Note: the PDK is modified. The flow below ran on ASAP7 with modified .lib files, in which the cells' delays, pin capacitances and power were randomly rescaled. The results are therefore not those of the original ASAP7. The other PDK files (.lef, .gds, wire RC) are unchanged.

[config.mk]
export PLATFORM = asap7
export DESIGN_NAME = prog_clock_divider
export DESIGN_NICKNAME = d
export VERILOG_FILES = /design/src/rtl/prog_clock_divider.sv
export SDC_FILE = /design/constraint.sdc
export NUM_CORES = 1
export LEC_CHECK = 0
export BC_NLDM_LIB_FILES = /design/modified/asap7sc7p5t_AO_RVT_FF_nldm_211120.lib /design/modified/asap7sc7p5t_INVBUF_RVT_FF_nldm_220122.lib /design/modified/asap7sc7p5t_OA_RVT_FF_nldm_211120.lib /design/modified/asap7sc7p5t_SIMPLE_RVT_FF_nldm_211120.lib /design/modified/asap7sc7p5t_SEQ_RVT_FF_nldm_220123.lib
export BUFFER_PORTS_ARGS = -buffer_cell BUFx4_ASAP7_75t_R
export CAP_MARGIN = 10
export CORE_MARGIN = 2
export CORE_UTILIZATION = 40
export CORNER = BC
export CTS_BUF_LIST = BUFx16f_ASAP7_75t_R
export DETAILED_ROUTE_END_ITERATION = 10
export HOLD_SLACK_MARGIN = 6.0
export PLACE_DENSITY = 0.69
export SYNTH_ARGS = -nofsm -noshare
export SYNTH_HDL_FRONTEND = slang
export SYNTH_SLANG_ARGS = --single-unit
[constraint.sdc]
# times in ps, capacitances in fF
create_clock -name clk -period 323 [get_ports clk]
set_input_delay 32.3 -clock clk [delete_from_list [all_inputs] [get_ports clk]]
set_output_delay 32.3 -clock clk [all_outputs]
set_load 0.5 [all_outputs]
[src/rtl/prog_clock_divider.sv]
// rtl/prog_clock_divider.sv - programmable square-wave clock divider with tick counter and glitch-free divisor reload
module prog_clock_divider #(
  parameter int          CNT_W       = 32,
  parameter int unsigned DIV_DEFAULT = 5000000,
  parameter int          MOD         = 60,
  parameter int          MOD_W       = 6
) (
  input  logic             clk,
  input  logic             reset,
  input  logic             en,
  input  logic             load,
  input  logic [CNT_W-1:0] div_in,
  output logic             clk_out,
  output logic             tick,
  output logic [MOD_W-1:0] tick_cnt,
  output logic             wrap,
  output logic [CNT_W-1:0] div_cur
);

  localparam logic [CNT_W-1:0] DIV_RST   = CNT_W'(DIV_DEFAULT);
  localparam logic [CNT_W-1:0] CNT_ONE   = CNT_W'(1);
  localparam logic [MOD_W-1:0] TICK_ONE  = MOD_W'(1);
  localparam logic [MOD_W-1:0] TICK_LAST = MOD_W'(MOD - 1);

  logic [CNT_W-1:0] cnt;
  logic [CNT_W-1:0] pend_val;
  logic             pend_vld;

  logic             load_ok;
  logic [CNT_W-1:0] cnt_last;
  logic             tc;
  logic             rise;
  logic             apply_div;
  logic [CNT_W-1:0] next_div;
  logic             retime;

  // A zero divisor would stall the counter, so such loads are dropped entirely.
  assign load_ok   = load && (div_in != '0);
  // div_cur is never 0, so this subtraction cannot underflow, and cnt never
  // needs to reach div_cur itself, so 2^CNT_W-1 needs no extra counter bit.
  assign cnt_last  = div_cur - CNT_ONE;
  assign tc        = en && (cnt == cnt_last);
  assign rise      = tc && !clk_out;
  // A same-cycle load beats an older pending value (last write wins).
  assign apply_div = load_ok || pend_vld;
  assign next_div  = load_ok ? div_in : pend_val;
  // Divisor changes are only allowed where no half-period is in progress:
  // at a terminal count, or while the divider is stopped.
  assign retime    = !en || tc;

  // Half-period counter and output square wave.
  always_ff @(posedge clk) begin
    if (reset) begin
      cnt     <= '0;
      clk_out <= 1'b0;
    end else if (!en) begin
      if (apply_div) begin
        cnt <= '0;
      end
    end else if (tc) begin
      cnt     <= '0;
      clk_out <= ~clk_out;
    end else begin
      cnt <= cnt + CNT_ONE;
    end
  end

  // Divisor in effect plus the pending reload waiting for a safe edge.
  always_ff @(posedge clk) begin
    if (reset) begin
      div_cur  <= DIV_RST;
      pend_val <= '0;
      pend_vld <= 1'b0;
    end else if (retime) begin
      if (apply_div) begin
        div_cur  <= next_div;
      end
      pend_vld <= 1'b0;
    end else if (load_ok) begin
      pend_val <= div_in;
      pend_vld <= 1'b1;
    end
  end

  // Rising-edge tick, modulo tick counter and wrap pulse.
  always_ff @(posedge clk) begin
    if (reset) begin
      tick     <= 1'b0;
      wrap     <= 1'b0;
      tick_cnt <= '0;
    end else begin
      tick <= rise;
      wrap <= rise && (tick_cnt == TICK_LAST);
      if (rise) begin
        if (tick_cnt == TICK_LAST) begin
          tick_cnt <= '0;
        end else begin
          tick_cnt <= tick_cnt + TICK_ONE;
        end
      end
    end
  end

endmodule

[asap7_excerpts/config.mk]
# From asap7/config.mk (excerpt)
# The design's config.mk overrides what is set with ?=.
export DONT_USE_CELLS          = *x1p*_ASAP7* *xp*_ASAP7*
export DONT_USE_CELLS          += SDF* ICG*
export MIN_ROUTING_LAYER       ?= M2
export MIN_CLK_ROUTING_LAYER   ?= M4
export MAX_ROUTING_LAYER       ?= M7
[asap7_excerpts/tech.lef]
# From asap7/lef/asap7_tech_1x_201209.lef (excerpt)
LAYER M1
  TYPE ROUTING ;
  DIRECTION VERTICAL ;
  PITCH 0.036 ;
  WIDTH 0.018 ;
END M1
LAYER M2
  TYPE ROUTING ;
  DIRECTION HORIZONTAL ;
  WIDTH 0.018 ;
  PITCH 0.045 0.036 ;
END M2
LAYER M3
  TYPE ROUTING ;
  DIRECTION VERTICAL ;
  PITCH 0.036 ;
  WIDTH 0.018 ;
END M3
LAYER M4
  TYPE ROUTING ;
  DIRECTION HORIZONTAL ;
  PITCH 0.048 ;
  WIDTH 0.024 ;
END M4
LAYER M5
  TYPE ROUTING ;
  DIRECTION VERTICAL ;
  PITCH 0.048 ;
  WIDTH 0.024 ;
END M5
LAYER M6
  TYPE ROUTING ;
  DIRECTION HORIZONTAL ;
  PITCH 0.064 ;
  WIDTH 0.032 ;
END M6
LAYER M7
  TYPE ROUTING ;
  DIRECTION VERTICAL ;
  PITCH 0.064 ;
  WIDTH 0.032 ;
  TYPE ROUTING ;
  DIRECTION VERTICAL ;
END M7
# From asap7/lef/asap7sc7p5t_28_R_1x_220121a.lef (excerpt)
SITE asap7sc7p5t
  CLASS CORE ;
  SIZE 0.054 BY 0.270 ;
END asap7sc7p5t
[asap7_excerpts/setRC.tcl]
# From asap7/setRC.tcl (excerpt)
# Resistance in kohm and capacitance in fF, per um of wire. Final timing uses extracted values instead.
set_layer_rc -layer M2 -resistance 4.62311E-02 -capacitance 1.84542E-01
set_layer_rc -layer M3 -resistance 3.63251E-02 -capacitance 1.53955E-01
set_layer_rc -layer M4 -resistance 2.03083E-02 -capacitance 1.89434E-01
set_layer_rc -layer M5 -resistance 1.93005E-02 -capacitance 1.71593E-01
set_layer_rc -layer M6 -resistance 1.18619E-02 -capacitance 1.76146E-01
set_layer_rc -layer M7 -resistance 1.25311E-02 -capacitance 1.47030E-01
set_wire_rc -signal -resistance 3.23151E-02 -capacitance 1.73323E-01
set_wire_rc -clock -resistance 5.13971E-02 -capacitance 1.44549E-01
[asap7_excerpts/modified/cells.lib]
/* Modified .lib (not the original ASAP7 values) */
/* Excerpt of the modified library that the flow read. It holds, for a selection of cell families,
   the type with the most total area after synthesis of the first run. Some cells of the worst setup
   path after layout of the first run are included. Some of that path's arcs have their delay table,
   with only the index points near the path's slews and loads. The other tables are samples, cut to
   their first index points. Units and nominal conditions, the same in each file, are given once.
   Everything else is left out. */
/* /design/modified/asap7sc7p5t_AO_RVT_FF_nldm_211120.lib (modified) */
library (asap7sc7p5t_AO_RVT_FF_nldm_211120) {
  delay_model : table_lookup;
  capacitive_load_unit (1,ff);
  leakage_power_unit : "1pW";
  time_unit : "1ps";
  voltage_unit : "1V";
  input_threshold_pct_fall : 50;
  input_threshold_pct_rise : 50;
  nom_voltage : 0.77;
  output_threshold_pct_fall : 50;
  output_threshold_pct_rise : 50;
  slew_lower_threshold_pct_fall : 10;
  slew_lower_threshold_pct_rise : 10;
  slew_upper_threshold_pct_fall : 90;
  slew_upper_threshold_pct_rise : 90;
  lu_table_template (delay_template_7x7_x1) {
    variable_1 : input_net_transition;
    variable_2 : total_output_net_capacitance;
  }
  cell (AO21x1_ASAP7_75t_R) {
    area : 0.08748;
    pin (Y) {
      direction : output;
      function : "(A1 * A2) + (B)";
      timing () {
        related_pin : "A1";
        timing_sense : positive_unate;
        timing_type : combinational;
        cell_rise (delay_template_7x7_x1) {
          index_1 ("20, 40");
          index_2 ("0.72, 1.44");
          values ( \
            "17.8515, 20.6763", \
            "20.303, 23.1633" \
          );
        }
      }
    }
    pin (A1) {
      direction : input;
      capacitance : 0.713009;
    }
    pin (A2) {
      direction : input;
      capacitance : 0.729299;
    }
    pin (B) {
      direction : input;
      capacitance : 0.729632;
    }
  }
  cell (AO221x1_ASAP7_75t_R) {
    area : 0.1458;
    leakage_power () {
      value : 92.3846;
    }
    pin (Y) {
      direction : output;
      function : "(A1 * A2) + (B1 * B2) + (C)";
    }
    pin (A1) {
      direction : input;
      capacitance : 0.603058;
    }
    pin (A2) {
      direction : input;
      capacitance : 0.563744;
    }
    pin (B1) {
      direction : input;
      capacitance : 0.656;
    }
    pin (B2) {
      direction : input;
      capacitance : 0.618224;
    }
    pin (C) {
      direction : input;
      capacitance : 0.614574;
    }
  }
  cell (AOI21x1_ASAP7_75t_R) {
    area : 0.11664;
    pin (Y) {
      direction : output;
      function : "(!A1 * !B) + (!A2 * !B)";
      timing () {
        related_pin : "A1";
        timing_sense : negative_unate;
        timing_type : combinational;
        cell_fall (delay_template_7x7_x1) {
          index_1 ("5, 10");
          index_2 ("1.44, 2.88");
          values ( \
            "9.5347, 13.0747", \
            "11.2834, 14.8542" \
          );
        }
      }
    }
    pin (A1) {
      direction : input;
      capacitance : 1.42576;
    }
    pin (A2) {
      direction : input;
      capacitance : 1.25324;
    }
    pin (B) {
      direction : input;
      capacitance : 1.42786;
    }
  }
}
/* /design/modified/asap7sc7p5t_INVBUF_RVT_FF_nldm_220122.lib (modified) */
library (asap7sc7p5t_INVBUF_RVT_FF_nldm_211120) {
  lu_table_template (delay_template_7x7_x1) {
    variable_1 : input_net_transition;
    variable_2 : total_output_net_capacitance;
  }
  cell (BUFx2_ASAP7_75t_R) {
    area : 0.0729;
    leakage_power () {
      value : 100.895;
    }
    pin (Y) {
      direction : output;
      function : "A";
    }
    pin (A) {
      direction : input;
      capacitance : 0.577042;
    }
  }
  cell (BUFx6f_ASAP7_75t_R) {
    area : 0.1458;
    pin (Y) {
      direction : output;
      function : "A";
      timing () {
        related_pin : "A";
        timing_sense : positive_unate;
        timing_type : combinational;
        cell_rise (delay_template_7x7_x1) {
          index_1 ("10, 20, 40");
          index_2 ("11.52, 23.04, 46.08, 92.16");
          values ( \
            "12.8444, 16.8352, 24.5498, 39.9797", \
            "14.7443, 18.7593, 26.4896, 41.8437", \
            "17.4041, 21.4177, 29.1852, 44.5598" \
          );
        }
      }
    }
    pin (A) {
      direction : input;
      capacitance : 1.33316;
    }
  }
  cell (INVx1_ASAP7_75t_R) {
    area : 0.04374;
    leakage_power () {
      value : 38.8133;
    }
    pin (Y) {
      direction : output;
      function : "!A";
      timing () {
        related_pin : "A";
        timing_sense : negative_unate;
        timing_type : combinational;
        cell_rise (delay_template_7x7_x1) {
          index_1 ("5, 10");
          index_2 ("0.72, 1.44, 2.88");
          values ( \
            "5.5599, 7.67398, 11.8137", \
            "7.14212, 9.4742, 13.5953" \
          );
        }
      }
    }
    pin (A) {
      direction : input;
      capacitance : 0.861482;
    }
  }
}
/* /design/modified/asap7sc7p5t_OA_RVT_FF_nldm_211120.lib (modified) */
library (asap7sc7p5t_OA_RVT_FF_nldm_211120) {
  lu_table_template (delay_template_7x7_x1) {
    variable_1 : input_net_transition;
    variable_2 : total_output_net_capacitance;
  }
  cell (OA21x2_ASAP7_75t_R) {
    area : 0.10206;
    leakage_power () {
      value : 129.048;
    }
    pin (Y) {
      direction : output;
      function : "(A1 * B) + (A2 * B)";
      timing () {
        related_pin : "A1";
        timing_sense : positive_unate;
        timing_type : combinational;
        cell_rise (delay_template_7x7_x1) {
          index_1 ("5, 10");
          index_2 ("1.44, 2.88");
          values ( \
            "11.0461, 12.8333", \
            "12.0782, 13.8659" \
          );
        }
      }
    }
    pin (A1) {
      direction : input;
      capacitance : 0.77913;
    }
    pin (A2) {
      direction : input;
      capacitance : 0.817097;
    }
    pin (B) {
      direction : input;
      capacitance : 0.801764;
    }
  }
}
/* /design/modified/asap7sc7p5t_SIMPLE_RVT_FF_nldm_211120.lib (modified) */
library (asap7sc7p5t_SIMPLE_RVT_FF_nldm_250407) {
  lu_table_template (delay_template_7x7) {
    variable_1 : input_net_transition;
    variable_2 : total_output_net_capacitance;
  }
  power_lut_template (power_template_7x7) {
    variable_1 : input_transition_time;
    variable_2 : total_output_net_capacitance;
  }
  cell (AND4x1_ASAP7_75t_R) {
    area : 0.10206;
    cell_leakage_power : 76.0613;
    leakage_power () {
      value : 76.0613;
    }
    pin (Y) {
      direction : output;
      function : "(A * B * C * D)";
      timing () {
        related_pin : "A";
        timing_sense : positive_unate;
        timing_type : combinational;
        cell_rise (delay_template_7x7) {
          index_1 ("5, 10, 20");
          index_2 ("0.72, 1.44");
          values ( \
            "12.9433, 14.9053", \
            "13.7305, 15.6916", \
            "15.4925, 17.4447" \
          );
        }
      }
      internal_power () {
        related_pin : "D";
        rise_power (power_template_7x7) {
          index_1 ("5, 10, 20");
          index_2 ("0.72, 1.44, 2.88");
          values ( \
            "0.358386, 0.365175, 0.376376", \
            "0.349175, 0.355834, 0.366583", \
            "0.339403, 0.345154, 0.354913" \
          );
        }
      }
    }
    pin (A) {
      direction : input;
      capacitance : 0.69047;
    }
    pin (B) {
      direction : input;
      capacitance : 0.644552;
    }
    pin (C) {
      direction : input;
      capacitance : 0.642717;
    }
    pin (D) {
      direction : input;
      capacitance : 0.661559;
    }
  }
  cell (NAND2x1_ASAP7_75t_R) {
    area : 0.08748;
    cell_leakage_power : 81.7855;
    leakage_power () {
      value : 81.7855;
    }
    pin (Y) {
      direction : output;
      function : "(!A) + (!B)";
    }
    pin (A) {
      direction : input;
      capacitance : 1.52136;
    }
    pin (B) {
      direction : input;
      capacitance : 1.52358;
    }
  }
  cell (NAND2x2_ASAP7_75t_R) {
    area : 0.1458;
    pin (Y) {
      direction : output;
      function : "(!A) + (!B)";
      timing () {
        related_pin : "A";
        timing_sense : negative_unate;
        timing_type : combinational;
        cell_rise (delay_template_7x7) {
          index_1 ("20, 40, 80, 160");
          index_2 ("1.44, 2.88");
          values ( \
            "14.059, 16.8531", \
            "18.834, 22.4275", \
            "25.8533, 30.5323", \
            "36.4878, 42.697" \
          );
        }
      }
    }
    pin (A) {
      direction : input;
      capacitance : 2.95972;
    }
    pin (B) {
      direction : input;
      capacitance : 3.13268;
    }
  }
  cell (NOR2x1_ASAP7_75t_R) {
    area : 0.08748;
    cell_leakage_power : 62.3871;
    leakage_power () {
      value : 62.3871;
    }
    pin (Y) {
      direction : output;
      function : "(!A * !B)";
      timing () {
        related_pin : "A";
        timing_sense : negative_unate;
        timing_type : combinational;
        cell_rise (delay_template_7x7) {
          index_1 ("5, 10, 20");
          index_2 ("0.72, 1.44");
          values ( \
            "4.59917, 5.87965", \
            "5.42528, 6.74663", \
            "6.48957, 8.06499" \
          );
        }
      }
    }
    pin (A) {
      direction : input;
      capacitance : 1.02407;
    }
    pin (B) {
      direction : input;
      capacitance : 1.03794;
    }
  }
  cell (OR3x1_ASAP7_75t_R) {
    area : 0.08748;
    cell_leakage_power : 95.3768;
    leakage_power () {
      value : 95.3768;
    }
    pin (Y) {
      direction : output;
      function : "(A) + (B) + (C)";
    }
    pin (A) {
      direction : input;
      capacitance : 0.705991;
    }
    pin (B) {
      direction : input;
      capacitance : 0.662242;
    }
    pin (C) {
      direction : input;
      capacitance : 0.697969;
    }
  }
  cell (OR5x1_ASAP7_75t_R) {
    area : 0.11664;
    pin (Y) {
      direction : output;
      function : "(A) + (B) + (C) + (D) + (E)";
      timing () {
        related_pin : "C";
        timing_sense : positive_unate;
        timing_type : combinational;
        cell_fall (delay_template_7x7) {
          index_1 ("5, 10, 20");
          index_2 ("0.72, 1.44, 2.88, 5.76, 11.52, 23.04, 46.08");
          values ( \
            "21.1113, 23.3692, 27.0292, 33.0597, 43.5187, 62.8878, 100.815", \
            "21.7824, 24.039, 27.6967, 33.7283, 44.1872, 63.5734, 101.492", \
            "23.0566, 25.3112, 28.9672, 34.9998, 45.4626, 64.838, 102.76" \
          );
        }
      }
    }
    pin (A) {
      direction : input;
      capacitance : 0.612727;
    }
    pin (B) {
      direction : input;
      capacitance : 0.564276;
    }
    pin (C) {
      direction : input;
      capacitance : 0.562112;
    }
    pin (D) {
      direction : input;
      capacitance : 0.56255;
    }
    pin (E) {
      direction : input;
      capacitance : 0.606581;
    }
  }
  cell (XNOR2x2_ASAP7_75t_R) {
    area : 0.16038;
    cell_leakage_power : 310.274;
    leakage_power () {
      value : 310.274;
    }
    pin (Y) {
      direction : output;
      function : "(A * B) + (!A * !B)";
      timing () {
        related_pin : "B";
        timing_sense : non_unate;
        timing_type : combinational;
        cell_rise (delay_template_7x7) {
          index_1 ("20, 40, 80");
          index_2 ("1.44, 2.88");
          values ( \
            "23.6508, 25.8476", \
            "27.1445, 29.3435", \
            "32.1896, 34.4" \
          );
        }
      }
      internal_power () {
        related_pin : "B";
        rise_power (power_template_7x7) {
          index_1 ("5, 10");
          index_2 ("1.44, 2.88, 5.76");
          values ( \
            "0.973758, 0.989125, 1.00217", \
            "0.964455, 0.978903, 0.992742" \
          );
        }
      }
    }
    pin (A) {
      direction : input;
      capacitance : 1.32033;
    }
    pin (B) {
      direction : input;
      capacitance : 1.23749;
    }
  }
}
/* /design/modified/asap7sc7p5t_SEQ_RVT_FF_nldm_220123.lib (modified) */
library (asap7sc7p5t_SEQ_RVT_FF_nldm_220123) {
  lu_table_template (delay_template_7x7) {
    variable_1 : input_net_transition;
    variable_2 : total_output_net_capacitance;
  }
  power_lut_template (passive_power_template_7x1) {
    variable_1 : input_transition_time;
  }
  cell (DFFHQNx1_ASAP7_75t_R) {
    area : 0.2916;
    leakage_power () {
      value : 230.568;
    }
    pin (QN) {
      direction : output;
      function : "IQN";
      timing () {
        related_pin : "CLK";
        timing_sense : non_unate;
        timing_type : rising_edge;
        cell_fall (delay_template_7x7) {
          index_1 ("5, 10");
          index_2 ("5.76, 11.52, 23.04");
          values ( \
            "41.3489, 53.4665, 75.8176", \
            "42.6023, 54.7079, 77.0723" \
          );
        }
      }
    }
    pin (CLK) {
      direction : input;
      capacitance : 0.704713;
      internal_power () {
        when : "(!D * !QN)";
        fall_power (passive_power_template_7x1) {
          index_1 ("5, 10, 20");
          values ( \
            "0.664244, 0.658882, 0.65411" \
          );
        }
      }
    }
    pin (D) {
      direction : input;
      capacitance : 0.838823;
    }
    ff (IQN,IQNN) {
      clocked_on : "CLK";
      next_state : "!D";
    }
  }
}
Results with the modified .lib:
# [After elaboration in Yosys (flattened, before gate mapping)]
# Cells that the tools add are included.
# W data, S select, Z words.
[op_classes] bitwise=1 n_addsub=3 eq_ne=2 reduce_logical=13 muxes=5
[op_table] cell="$mux W32" n=4
[op_table] cell="$add A32 B1 Y32 const B" n=1
[op_table] cell="$eq A32 B32 Y1" n=1
[op_table] cell="$reduce_bool A32 Y1" n=1
[op_table] cell="$sub A32 B1 Y32 const B" n=1
[op_table] cell="$add A6 B1 Y6 const B" n=1
[op_table] cell="$eq A6 B6 Y1 const B" n=1
[op_table] cell="$mux W6" n=1
[op_table] cell="$logic_and A1 B1 Y1" n=4
[op_table] cell="$reduce_and A2 Y1" n=2
[op_table] cell="$logic_not A1 Y1" n=2
[op_table] cell="$logic_or A1 B1 Y1" n=2
[op_table] cell="$reduce_bool A2 Y1" n=1
[op_table] cell="$reduce_or A2 Y1" n=1
[op_table] cell="$not A1 Y1" n=1
[word_totals] regBits=106 wordCells=32

# [Logic depth before layout (Yosys ltp)]
# Gate-level depths: netlist of the first run.
[depth] depth_word=5 mapped_depth=13 depth_no_buf=8

# [Least setup slack after synthesis of the first run]
# Ideal clock, no wire load.
[synth_path] kind="reg-to-reg" from="reg div_cur[2]" to="reg div_cur[17]" required_time_ps=310.7 path_slack_ps=51.0 path_stages_with_launch=13 setup_time_ps=12.3 t_arrival_ps=259.7 period_less_slack_ps=272.0 path_cell_list="DFFHQNx1 AND4x1 AND3x4 BUFx6f AND3x1 XNOR2x2 OR5x1 OR5x1 BUFx6f BUFx12f AOI21x1 BUFx6f OA211x2"
[synth_via] elab_chain_len=5
[synth_lines] element="from (decl)" line_no="17" rtl="output logic [CNT_W-1:0] div_cur"
[synth_lines] element="from (signal assigned)" line_no="76" rtl="div_cur <= next_div;"
[synth_lines] element="$sub A32 B1 Y32" line_no="41" rtl="assign cnt_last = div_cur - CNT_ONE;"
[synth_lines] element="$eq A32 B32 Y1" line_no="42" rtl="assign tc = en && (cnt == cnt_last);"
[synth_lines] element="$logic_and A1 B1 Y1" line_no="42"
[synth_lines] element="$logic_or A1 B1 Y1" line_no="49" rtl="assign retime = !en || tc;"
[synth_lines] element="$reduce_and A2 Y1 (no source line)"
# Every way passes these cells.
# A chain may end at the register's enable or synchronous reset.

# [Worst setup path after layout of the first run]
[layout_path] from="reg div_cur[11]" to="reg pend_val[10]"
[layout_via] elab_chain_len=4
[layout_lines] element="$sub A32 B1 Y32" line_no="41"
[layout_lines] element="$eq A32 B32 Y1" line_no="42"
[layout_lines] element="$logic_and A1 B1 Y1" line_no="42"
[layout_lines] element="$logic_or A1 B1 Y1" line_no="49"
[layout_lines] element="to (signal assigned)" line_no="80" rtl="pend_val <= div_in;"
[layout_lines] element="to (decl)" line_no="26" rtl="logic [CNT_W-1:0] pend_val;"
# Every way passes these cells.

# [Cells and area after synthesis of the first run, for the excerpt's cell types]
[synth_cells_by_type] cell_type="DFFHQNx1" n=106 area_um2=30.910
[synth_cells_by_type] cell_type="AND4x1" n=72 area_um2=7.348
[synth_cells_by_type] cell_type="XNOR2x2" n=40 area_um2=6.415
[synth_cells_by_type] cell_type="NAND2x1" n=64 area_um2=5.599
[synth_cells_by_type] cell_type="AO221x1" n=33 area_um2=4.811
[synth_cells_by_type] cell_type="BUFx2" n=65 area_um2=4.738
[synth_cells_by_type] cell_type="AO21x1" n=48 area_um2=4.199
[synth_cells_by_type] cell_type="OA21x2" n=38 area_um2=3.878
[synth_cells_by_type] cell_type="NOR2x1" n=43 area_um2=3.762
[synth_cells_by_type] cell_type="INVx1" n=52 area_um2=2.274
[synth_cells_by_type] cell_type="OR3x1" n=25 area_um2=2.187
[synth_cells_by_type] cell_type="OR5x1" n=16 area_um2=1.866
[synth_cells_by_type] cell_type="BUFx6f" n=9 area_um2=1.312
[synth_cells_by_type] cell_type="AOI21x1" n=5 area_um2=0.583
[synth_cells_by_type] cell_type="NAND2x2" n=2 area_um2=0.292
[synth_cells_by_type] cell_type="other types (19)" n=200 area_um2=23.795
[synth_cells_by_type] cell_type="total" n=818 area_um2=103.970

# [Slew, load and delay along the final worst setup path of the first run]
# Extracted parasitics: loads include the wires, and delays are computed at the effective capacitance, not at the whole load.
[layout_path_start] kind="reg-to-reg" launch_clk_at_ps=30.4
[layout_arcs] cell_type="DFFHQNx1" pins="CLK->QN" edges="rise->fall" wire_delay_in_ps=0.0 input_transition_ps=9.7 fanout=9 output_load_fF=8.95 arc_delay_ps=48.9 out_arrival_ps=79.3
[layout_arcs] cell_type="XOR2x1" pins="B->Y" edges="fall->fall" wire_delay_in_ps=0.7 input_transition_ps=46.0 fanout=2 output_load_fF=2.55 arc_delay_ps=28.5 out_arrival_ps=108.5
[layout_arcs] cell_type="XNOR2x2" pins="B->Y" edges="fall->rise" wire_delay_in_ps=0.1 input_transition_ps=24.2 fanout=1 output_load_fF=1.45 arc_delay_ps=24.4 out_arrival_ps=133.0
[layout_arcs] cell_type="AOI21x1" pins="A1->Y" edges="rise->fall" wire_delay_in_ps=0.1 input_transition_ps=8.9 fanout=2 output_load_fF=1.55 arc_delay_ps=11.1 out_arrival_ps=144.2
[layout_arcs] cell_type="AO221x1" pins="C->Y" edges="fall->fall" wire_delay_in_ps=0.1 input_transition_ps=17.7 fanout=1 output_load_fF=0.89 arc_delay_ps=29.8 out_arrival_ps=174.1
[layout_arcs] cell_type="OR5x1" pins="C->Y" edges="fall->fall" wire_delay_in_ps=0.1 input_transition_ps=11.7 fanout=3 output_load_fF=2.12 arc_delay_ps=25.8 out_arrival_ps=200.0
[layout_arcs] cell_type="OR5x1" pins="C->Y" edges="fall->fall" wire_delay_in_ps=0.3 input_transition_ps=13.8 fanout=11 output_load_fF=14.01 arc_delay_ps=46.4 out_arrival_ps=246.7
[layout_arcs] cell_type="NAND2x2" pins="A->Y" edges="fall->rise" wire_delay_in_ps=5.0 input_transition_ps=60.6 fanout=1 output_load_fF=1.41 arc_delay_ps=22.3 out_arrival_ps=274.1
[layout_arcs] cell_type="BUFx6f" pins="A->Y" edges="rise->rise" wire_delay_in_ps=0.1 input_transition_ps=22.7 fanout=32 output_load_fF=28.97 arc_delay_ps=16.7 out_arrival_ps=290.9
[layout_arcs] cell_type="AO21x1" pins="A1->Y" edges="rise->rise" wire_delay_in_ps=9.6 input_transition_ps=38.8 fanout=1 output_load_fF=0.95 arc_delay_ps=21.0 out_arrival_ps=321.5
[layout_capture] t_arrival_ps=321.6 required_time_ps=347.2 path_slack_ps=25.6

Results with the modified .lib:
==> metrics.md, run 1 <==
| Metric | Value |
|---|---|
| Worst Hold Path EP | `pend_val[18]` |
| Hold depth | `3` |
| Row cnt | `just under 60` |
| CP max stage delay | `49 ps` |
| # Post-CTS Setup Buffers | `0` |
| CP Cell Sequence | `XOR2x1 > XNOR2x2 > AOI21x1 > AO221x1 > OR5x1 > OR5x1 > NAND2x2 > BUFx6f > AO21x1` |
| # setup viols final | `0` |
| Post-synthesis sequential element count | `between 100 and 150` |
| Total GRT Usage | `0.0634` |
| # IOs | `77` |
| CP max stage cell | `DFFHQNx1` |
| WL/cell | `~2.3 um` |
| Top cell by count, worst path | `OR5x1` |
| CP required | `around 350 ps` |
| H-tree depth | `3` |
| Routed Antenna Nets | `0` |
| Area growth from synthesis to layout | `11.3%` |
| Status | `finished, final reports clean` |
| Clock buffer count from CTS | `9` |
| Gpl congestion | `between 0.5 and 0.6` |
| Critical path class | `flop to flop` |
| Clock-pin slew of the registers on the worst-case setup and hold paths | `about 14 ps` |
| CTS Root Cell | `BUFx16f` |
| Unique masters post-synth | `34` |
| CTS Hold Bufs | `0` |
| # clock sinks | `around 110` |
| Via total after detailed routing | `7538` |
| Cts repair resizes | `0` |
| Fin Setup TNS | `0 ps` |
| YS warnings | `1` |
| Post-Syn Area | `~100 um2` |
| Ant diodes | `0` |
| TritonCTS clock tree | `built` |
| Buffers & Inverters on Critical Path | `1` |
| CP top delay family | `simple AND/OR/NAND/NOR gates` |
| Cells after DPL | `962` |
| Leak | `0.105 uW` |
| Pins Over Slew Limit | `0` |
| DR vias/cell | `7.71` |
| DRC Markers | `0` |
| Crit start category | `flop` |
| Highest clock rate | `between 3 and 4 GHz` |
| Global-route wire length before repair | `between 3000 and 4000 um` |
| Minimum clock period | `between 200 and 300 ps` |
| Worst Skew | `~5.3 ps` |
| DR iter-0 viols | `approximately 260` |
| Mean post-synth cell area | `between 0.1 and 0.15 um2` |
| PwrDens | `11800 nW/um2` |
| Later-pin clock latency in the skew report | `33 ps` |
| Syn_nets | `between 800 and 900` |
| Largest net degree at the start of global routing | `71` |
| R2r startpoint | `div_cur[11]` |
| 1st-pass router iterations | `5` |
| Max_slew headroom | `0.684` |
| Die ar. | `between 400 and 500 um2` |
| Vert. Die Dim | `between 20 and 25 um` |
| Initial Util | `0.407` |
| Fillers | `1270` |
| Unrepaired setup endpoints after global routing | `no` |
| Total of max-cap violations | `0` |
| Hold WC Path Type | `input port to flop` |
| DRT Wirelength | `between 2000 and 2500 um` |
| Nets | `roughly 890` |
| Seq/Total Area, Yosys | `0.297` |
| CTS Buffer Depth | `2` |
| Slew at the pin closest to its max-slew limit | `101 ps` |
| CP max FO | `32` |
| DP Wirelength | `1660 um` |
| Fin cells | `a little under 1000` |
| Critical Path AT | `322 ps` |
| Reg2Reg Depth | `9` |
| Hold Vio Cnt, Final | `0` |
| HP Start | `div_in[18]` |
| Gr ovfl total | `0` |
| R2R Path End | `pend_val[10]` |
| CP endpoint kind | `flop` |
| Commonest non-fill, non-tap cell in the layout | `DFFHQNx1` |
| Ratio of cells with drive above 1 in the final layout | `0.342` |
| R2r setup slk | `26 ps` |
| Number of global-route vias before repair | `6477` |
| Max VDD drop | `about 4800 uV` |
| Core region area | `255 um2` |
| Horiz. Die Dim | `approximately 20 um` |
| I/O Buffers | `76` |
| Most frequent cells in the layout | `DFFHQNx1, BUFx4, AND4x1` |
| Fin crit share | `0.921` |
| Post-synthesis cell count | `818` |
==> worst max path at each step <==
stage / startpoint / endpoint / slack (ps) / cells past startpoint
after floorplan: div_cur[2] / div_cur[17] / 51 / 12
after global placement: div_cur[11] / pend_val[3] / 31 / 9
after detailed placement: div_cur[11] / pend_val[3] / 27 / 9
after CTS: div_cur[11] / cnt[15] / 29 / 9
after global routing: div_cur[11] / pend_val[10] / 17 / 9
final: div_cur[11] / pend_val[10] / 26 / 9
==> layer usage <==
metal  share of wire  global-route usage  routed length [um]
M5             0.022              0.0128                  49
M4             0.070              0.0168                 155
M3              0.50               0.131                1110
M7                 0                   0                   0
M6                 0                   0                   0
M2              0.41               0.145                 895
==> sequential cells by signal (all words and copies together) (netlist names) <==
register	flops
pend_vld	1
wrap	1
clk_out	1
cnt	32
pend_val	32
tick	1
div_cur	32
tick_cnt	6
==> cells by family after synthesis <==
kind of cell,count (synthesis),synth area share
buf+inv,131,0.0865
flops,106,0.297
simple gates,337,0.319
compound gates,170,0.183
xor+xnor,74,0.115
==> metrics by stage <==
stage / worst slack, ps / hold WS (ps) / util / cell area [um2] / total power (uW)
floorplan: 51.0 / 36.2 / - / 104 / 728
global placement: 30.5 / 38.0 / 0.436 / 111 / 784
detailed placement: 27.0 / 38.6 / 0.436 / 111 / 785
CTS: 29.5 / 24.2 / 0.453 / 116 / 1370
global route: 16.6 / 23.0 / 0.453 / 116 / 1390
finish: 25.6 / 24.0 / 0.453 / 116 / 1360
==> power breakdown <==
| group | switching (uW) | internal, uW |
|---|---|---|
| clock network | 272 | 316 |
| registers | 27.1 | 475 |
| logic | 129 | 140 |
==> worst reg2reg max path: cells and delay by family (launching register included) <==
family	cells	stage delay, ps
flops	1	49
simple gates	3	100
xor+xnor	2	54
compound gates	3	72
buf+inv	1	17
==> cell usage after synthesis, drive strengths merged <==
cell,instances,share of area
AND4,73,0.072
OR2,17,0.014
OR3,25,0.021
AOI211,3,0.0050
NOR3,2,0.0031
XOR2,32,0.050
AND5,9,0.015
AND2,11,0.0093
AO221,33,0.046
AOI21,5,0.0056
NAND3,9,0.014
NAND2,66,0.057
NOR2,43,0.036
OAI21,16,0.018
INV,52,0.022
OR4,20,0.020
XNOR2,42,0.065
BUF,79,0.065
AO21,48,0.040
DFFHQN,106,0.30
OR5,16,0.018
OA211,27,0.030
OA21,38,0.037
AND3,46,0.040
==> area by class of cell <==
class	instances	area, um2	share of cell area
Timing Repair Buffer	105	10.6	0.0920
Multi-Input combinational cell	581	64.1	0.554
Clock buffer	10	3.21	0.0277
Inverter	52	2.29	0.0198
Sequential cell	106	30.9	0.267
Tap cell	118	3.44	0.0297
Clock inverter	6	1.06	0.00920
Power figures use the tool's default switching activity.
==> run 2, diff against run 1 <==
- BUFFER_PORTS_ARGS: -buffer_cell BUFx4_ASAP7_75t_R -> unset
- CTS_CLUSTER_SIZE: unset -> 12
- DONT_BUFFER_PORTS: unset -> 1
- PLACE_DENSITY: 0.69 -> 0.67
Results with the modified .lib:
==> metrics.md, run 2 (synthesized netlist as in run 1, its figures left out) <==
| Metric | Value |
|---|---|
| Status | `finished, final reports clean` |
| Power Total | `~1300 uW` |
| Ratio of cells with drive above 1 in the final layout | `0.269` |
| Hold WC Path Type | `input port to flop` |
| Nets | `807` |
| Highest Signal Layer | `M5` |
| CP max stage delay | `between 40 and 50 ps` |
| # IOs | `slightly below 80` |
| Clock buffer count from CTS | `9` |
| Sw Share | `0.305` |
| Fin crit share | `0.955` |
| Leak | `~0.096 uW` |
| CTS Hold Bufs | `0` |
| Switch Pwr | `393 uW` |
| R2R Path End | `div_cur[10]` |
| DR vias/cell | `8.14` |
| Core region area | `approximately 260 um2` |
| Horiz. Die Dim | `between 20 and 25 um` |
| Row cnt | `59` |
| I/O Buffers | `0` |
| # clock sinks | `about 110` |
| Initial Util | `0.407` |
| Critical Path AT | `about 330 ps` |
| DP Wirelength | `1660 um` |
| 1st-pass router iterations | `7` |
| Pins Over Slew Limit | `0` |
| DP Area | `103 um2` |
| Clock share of power | `0.439` |
| CTS Root Cell | `BUFx16f` |
| Worst Skew | `about 4.2 ps` |
| Internal Power | `around 890 uW` |
| Number of cells on the critical path | `9` |
| CP top delay family | `simple AND/OR/NAND/NOR gates` |
| DRT Wirelength | `2240 um` |
| Reg2Reg Depth | `9` |
| Ant diodes | `0` |
| PwrDens | `around 12000 nW/um2` |
| Worst Hold Path EP | `pend_val[4]` |
| H-tree depth | `3` |
| Routed Antenna Nets | `0` |
| Minimum clock period | `approximately 310 ps` |
| Crit start category | `flop` |
| WL M3 | `~1100 um` |
| Sequential Power Share | `0.392` |
| R2r setup slk | `14 ps` |
| Total GRT Usage | `0.0636` |
| Final Cell Area | `about 110 um2` |
| CP endpoint kind | `flop` |
| R2r startpoint | `div_cur[8]` |
| WL M4 | `around 250 um` |
| Gpl congestion | `0.544` |
| Max VDD drop | `~6400 uV` |
| Total of max-cap violations | `0` |
| TritonCTS clock tree | `built` |
| Gr ovfl total | `0` |
| Final hold slack | `around 13 ps` |
| Largest regs | `cnt x32, div_cur x32, pend_val x32` |
| CP required | `roughly 350 ps` |
| Via total after detailed routing | `between 7000 and 8000` |
| # setup viols final | `0` |
| Unrepaired setup endpoints after global routing | `no` |
| Fin Setup TNS | `0 ps` |
| CP max stage cell | `DFFHQNx1` |
| Cts repair resizes | `0` |
| Clock-pin slew of the registers on the worst-case setup and hold paths | `13 ps` |
| Vert. Die Dim | `about 20 um` |
| Max_slew headroom | `0.537` |
| Comb pwr share | `0.169` |
| Slew at the pin closest to its max-slew limit | `approximately 150 ps` |
| Global-route wire length before repair | `approximately 3400 um` |
| Later-pin clock latency in the skew report | `~30 ps` |
| Commonest non-fill, non-tap cell in the layout | `DFFHQNx1` |
| WL/cell | `around 2.5 um` |
| Buffers & Inverters on Critical Path | `1` |
| Hold Vio Cnt, Final | `0` |
| Highest clock rate | `around 3.2 GHz` |
| Final core area utilization | `0.417` |
| Area growth from synthesis to layout | `2.58%` |
| HP Start | `div_in[4]` |
| # Post-CTS Setup Buffers | `0` |
| CP Cell Sequence | `AND3x1 > XNOR2x1 > NAND3x1 > AO221x1 > OR5x1 > OR5x1 > BUFx6f > AO221x1 > OA211x2` |
| M2 wire length | `approximately 800 um` |
| CTS Buffer Depth | `2` |
| DRC Markers | `0` |
| Number of global-route vias before repair | `6273` |
| CP max FO | `37` |
| Hold depth | `2` |
| DR iter-0 viols | `278` |
| Critical path class | `flop to flop` |
| Most frequent cells in the layout | `DFFHQNx1, AND4x1, NAND2x1` |
| Largest net degree at the start of global routing | `79` |
| Die ar. | `~400 um2` |
## run 2: cell types whose count changed in the layout (fill, tap and decap cells not counted)
cell / delta
BUFx4: -76
INVx2: +1
CKINVDCx8: -1
INVx1: +1
BUFx3: -8
CKINVDCx6p67: -1
## run 2: power by group through the flow
| stage | sequential, uW | combinational (uW) | clock (uW) |
|---|---|---|---|
| floorplan | 507 | 221 | 0 |
| global placement | 517 | 217 | 0 |
| detailed placement | 517 | 218 | 0 |
| CTS | 506 | 218 | 565 |
| global route | 505 | 226 | 581 |
| finish | 504 | 217 | 565 |
## run 2: worst max-delay path by stage
stage	startpoint	end	slack, ps
floorplan	div_cur[2]	div_cur[17]	51
global placement	div_cur[11]	div_cur[2]	27
detailed placement	div_cur[8]	div_cur[0]	24
CTS	div_cur[11]	div_cur[0]	25
global route	div_cur[8]	div_cur[10]	14
finish	div_cur[8]	div_cur[10]	14
## run 2: per-stage QoR
stage	setup WS, ps	std cells
finish	14.5	894
global route	14.0	894
CTS	25.0	894
detailed placement	24.1	878
global placement	26.6	878
floorplan	51.0	818
## run 2: metal layers
metal  vias to the layer above  GRT usage
M4                          67     0.0274
M1                        2836          -
M6                           0          0
M3                         459      0.126
M2                        3912      0.134
M7                           -          0
M5                           0     0.0228
## run 2: final cells by class
type,instances,area [um2]
Timing Repair Buffer,21,2.19
Fill cell,1223,149
Multi-Input combinational cell,581,64.1
Clock inverter,6,0.496
Tap cell,118,3.44
Clock buffer,10,3.21
Sequential cell,106,30.9
Inverter,52,2.29
==> run 3, diff against run 2 <==
- ABC_AREA: unset -> 1
- CORE_UTILIZATION: 40 -> 61
- PLACE_DENSITY: 0.67 -> 0.89
Results with the modified .lib:
==> metrics.md, run 3 <==
| Metric | Value |
|---|---|
| DR vias/cell | `6.99` |
| Largest regs | `cnt x32, div_cur x32, pend_val x32` |
| Ant diodes | `0` |
| # setup viols final | `0` |
| CP max stage cell | `DFFHQNx1` |
| Mean post-synth cell area | `between 0.1 and 0.15 um2` |
| Sequential Area | `roughly 31 um2` |
| Area growth from synthesis to layout | `4.39%` |
| Post-synthesis sequential element count | `106` |
| Critical path class | `flop to flop` |
| Final Cell Area | `~120 um2` |
| Initial Util | `0.627` |
| Sw Share | `0.323` |
| Buffers & Inverters on Critical Path | `1` |
| DP Area | `112 um2` |
| 1st-pass router iterations | `4` |
| Nets | `roughly 1000` |
| Syn_nets | `1029` |
| CTS Buffer Depth | `2` |
| Most frequent cells in the layout | `NOR2x1, INVx1, AND2x2` |
| Post-synthesis cell count | `993` |
| WL M3 | `1040 um` |
| Cts repair resizes | `0` |
| Ratio of cells with drive above 1 in the final layout | `0.301` |
| Minimum clock period | `between 200 and 300 ps` |
| Post-synthesis adder-cell area fraction | `0` |
| Fillers | `between 900 and 1000` |
| Ys flop type | `DFFHQNx1` |
| # Post-CTS Setup Buffers | `0` |
| DR iter-0 viols | `around 180` |
| CTS Root Cell | `BUFx16f` |
| H-tree depth | `3` |
| Commonest non-fill, non-tap cell in the layout | `NOR2x1` |
| WL M4 | `about 190 um` |
| Vert. Die Dim | `approximately 17 um` |
| TritonCTS clock tree | `built` |
| PwrDens | `around 12000 nW/um2` |
| Gr ovfl total | `0` |
| Complex-gate fraction of the synthesized area | `0.146` |
| Gpl congestion | `between 0.5 and 0.6` |
| Unique masters post-synth | `29` |
| Most frequent cell after synthesis | `NOR2x1` |
| Routed Antenna Nets | `0` |
| Max VDD drop | `5040 uV` |
| Comb pwr share | `0.222` |
| Unrepaired setup endpoints after global routing | `no` |
| Simple-gate share of the synthesized area | `0.416` |
| Slew at the pin closest to its max-slew limit | `approximately 150 ps` |
| Via total after detailed routing | `7522` |
| Highest clock rate | `around 3.4 GHz` |
| Internal Power | `928 uW` |
| Leak | `between 0.1 and 0.15 uW` |
| Xor/xnor cell area share of the yosys netlist | `0.0712` |
| Fin crit share | `0.902` |
| Sequential Power Share | `0.368` |
| CP top delay family | `simple AND/OR/NAND/NOR gates` |
| CP required | `approximately 340 ps` |
| Hold Vio Cnt, Final | `0` |
| Pins Over Slew Limit | `0` |
| CP endpoint kind | `flop` |
| Top cells by area, synth | `DFFHQNx1, NOR2x1, AND2x2` |
| CP max FO | `66` |
| M2 wire length | `approximately 860 um` |
| DRT Wirelength | `approximately 2200 um` |
| Clock buffer count from CTS | `9` |
| Later-pin clock latency in the skew report | `~33 ps` |
| Row cnt | `between 40 and 50` |
| Share of the synthesized area in the top cell type | `0.278` |
| Horiz. Die Dim | `around 17 um` |
| Number of global-route vias before repair | `just under 7000` |
| DP Wirelength | `1730 um` |
| Multi-input logic area | `roughly 70 um2` |
| Clock share of power | `0.410` |
| Total of max-cap violations | `0` |
| Fin Setup TNS | `0 ps` |
| Largest family of logic cells by synthesized area | `simple AND/OR/NAND/NOR gates` |
| Worst Skew | `between 6 and 7 ps` |
| Status | `finished, final reports clean` |
| Die ar. | `~310 um2` |
| Critical Path AT | `313 ps` |
| Hold WC Path Type | `input port to flop` |
| CP Cell Sequence | `AND3x1 > AND2x4 > AND4x2 > XOR2x1 > AND3x1 > AND2x2 > AND3x1 > NOR2x2 > BUFx6f > AND2x2 > NOR3x1` |
| Largest net degree at the start of global routing | `67` |
| Seq/Total Area, Yosys | `0.278` |
| Yosys top cell by area | `DFFHQNx1` |
| Top cell by count, worst path | `AND3x1` |
| DRC Markers | `0` |
| CP max stage delay | `42 ps` |
| Core region area | `about 180 um2` |
| Switch Pwr | `roughly 440 uW` |
| # IOs | `77` |
| Post-synth ARST share | `0` |
| Crit start category | `flop` |
| Total GRT Usage | `0.0868` |
| YS warnings | `1` |
| I/O Buffers | `0` |
| Synth top cells by count | `NOR2x1, INVx1, AND2x2` |
| Global-route wire length before repair | `3430 um` |
| WL/cell | `a little over 2 um` |
| Max_slew headroom | `0.533` |
| Post-Syn Area | `111 um2` |
| Clock-pin slew of the registers on the worst-case setup and hold paths | `approximately 10 ps` |
| # clock sinks | `about 110` |
==> run 3: cell types whose count changed in the layout (fill, tap and decap cells not counted), moves of 33 or more <==
cell / before / now
AND4x1: 72 / 24
XNOR2x2: 40 / 6
OAI21x1: 16 / 55
AND2x2: 11 / 144
INVx1: 52 / 149
NAND2x1: 63 / 12
NOR2x1: 43 / 186
AO221x1: 33 / 0
==> run 3: final cells by class <==
cell class / instances / share of cell area
Multi-Input combinational cell: 695 / 0.606
Sequential cell: 106 / 0.267
Inverter: 151 / 0.0572
Clock buffer: 10 / 0.0277
Tap cell: 98 / 0.0247
Timing Repair Buffer: 11 / 0.0102
Clock inverter: 5 / 0.00742
==> run 3: what timing repair did <==
item                                    CTS  global route
endpoints found under the setup margin    0             0
hold buffers                              1             0
hold endpoints to repair                 11             0
==> run 3: tightest hold or removal path, cell delays in order <==
cell and delay [ps]:
INVx2 5, OAI21x1 10, NOR2x1 6
==> run 3: power groups by stage <==
stage	Clock, uW	Combinational (uW)	Sequential [uW]
global placement	0	297	516
global route	579	317	506
detailed placement	0	300	517
CTS	563	304	506
finish	562	305	505
floorplan	0	283	511
==> run 3: kinds of logic after synthesis <==
group                  after synthesis
AND/OR/NAND/NOR                    491
buffers and inverters              192
AO/OA/AOI/OAI                      155
XOR/XNOR                            49
flip-flops                         106
==> run 3: path summary, 6_finish.rpt <==
| check | start | endpoint | slack [ps] | cells after the start |
|---|---|---|---|---|
| min reg2reg | div_cur[26] | div_cur[26] | 38 | 2 |
| min | reset | cnt[14] | 17 | 3 |
| max | div_cur[1] | pend_val[22] | 32 | 11 |
| max reg2reg | div_cur[1] | pend_val[22] | 32 | 11 |
==> run 3: layer usage <==
layer / GRT usage / up-vias / share of wire
M1: - / 3069 / -
M2: 0.198 / 3967 / 0.39
M4: 0.0266 / 76 / 0.088
M5: 0.0261 / 0 / 0.039
M3: 0.171 / 410 / 0.48
M6: 0 / 0 / 0
M7: 0 / - / 0
==> run 3: through the flow <==
step           hold slack, ps  utilization  worst slack (ps)  power, uW  instances
3_3_place_gp             31.3        0.631              63.1        814       1060
3_5_place_dp             32.0        0.631              61.3        817       1060
6_report                 17.4        0.654              31.8       1370       1076
2_1_floorplan            36.8            -              92.3        794        993
5_1_grt                  19.4        0.654              43.2       1400       1076
4_1_cts                  18.0        0.654              58.1       1370       1076
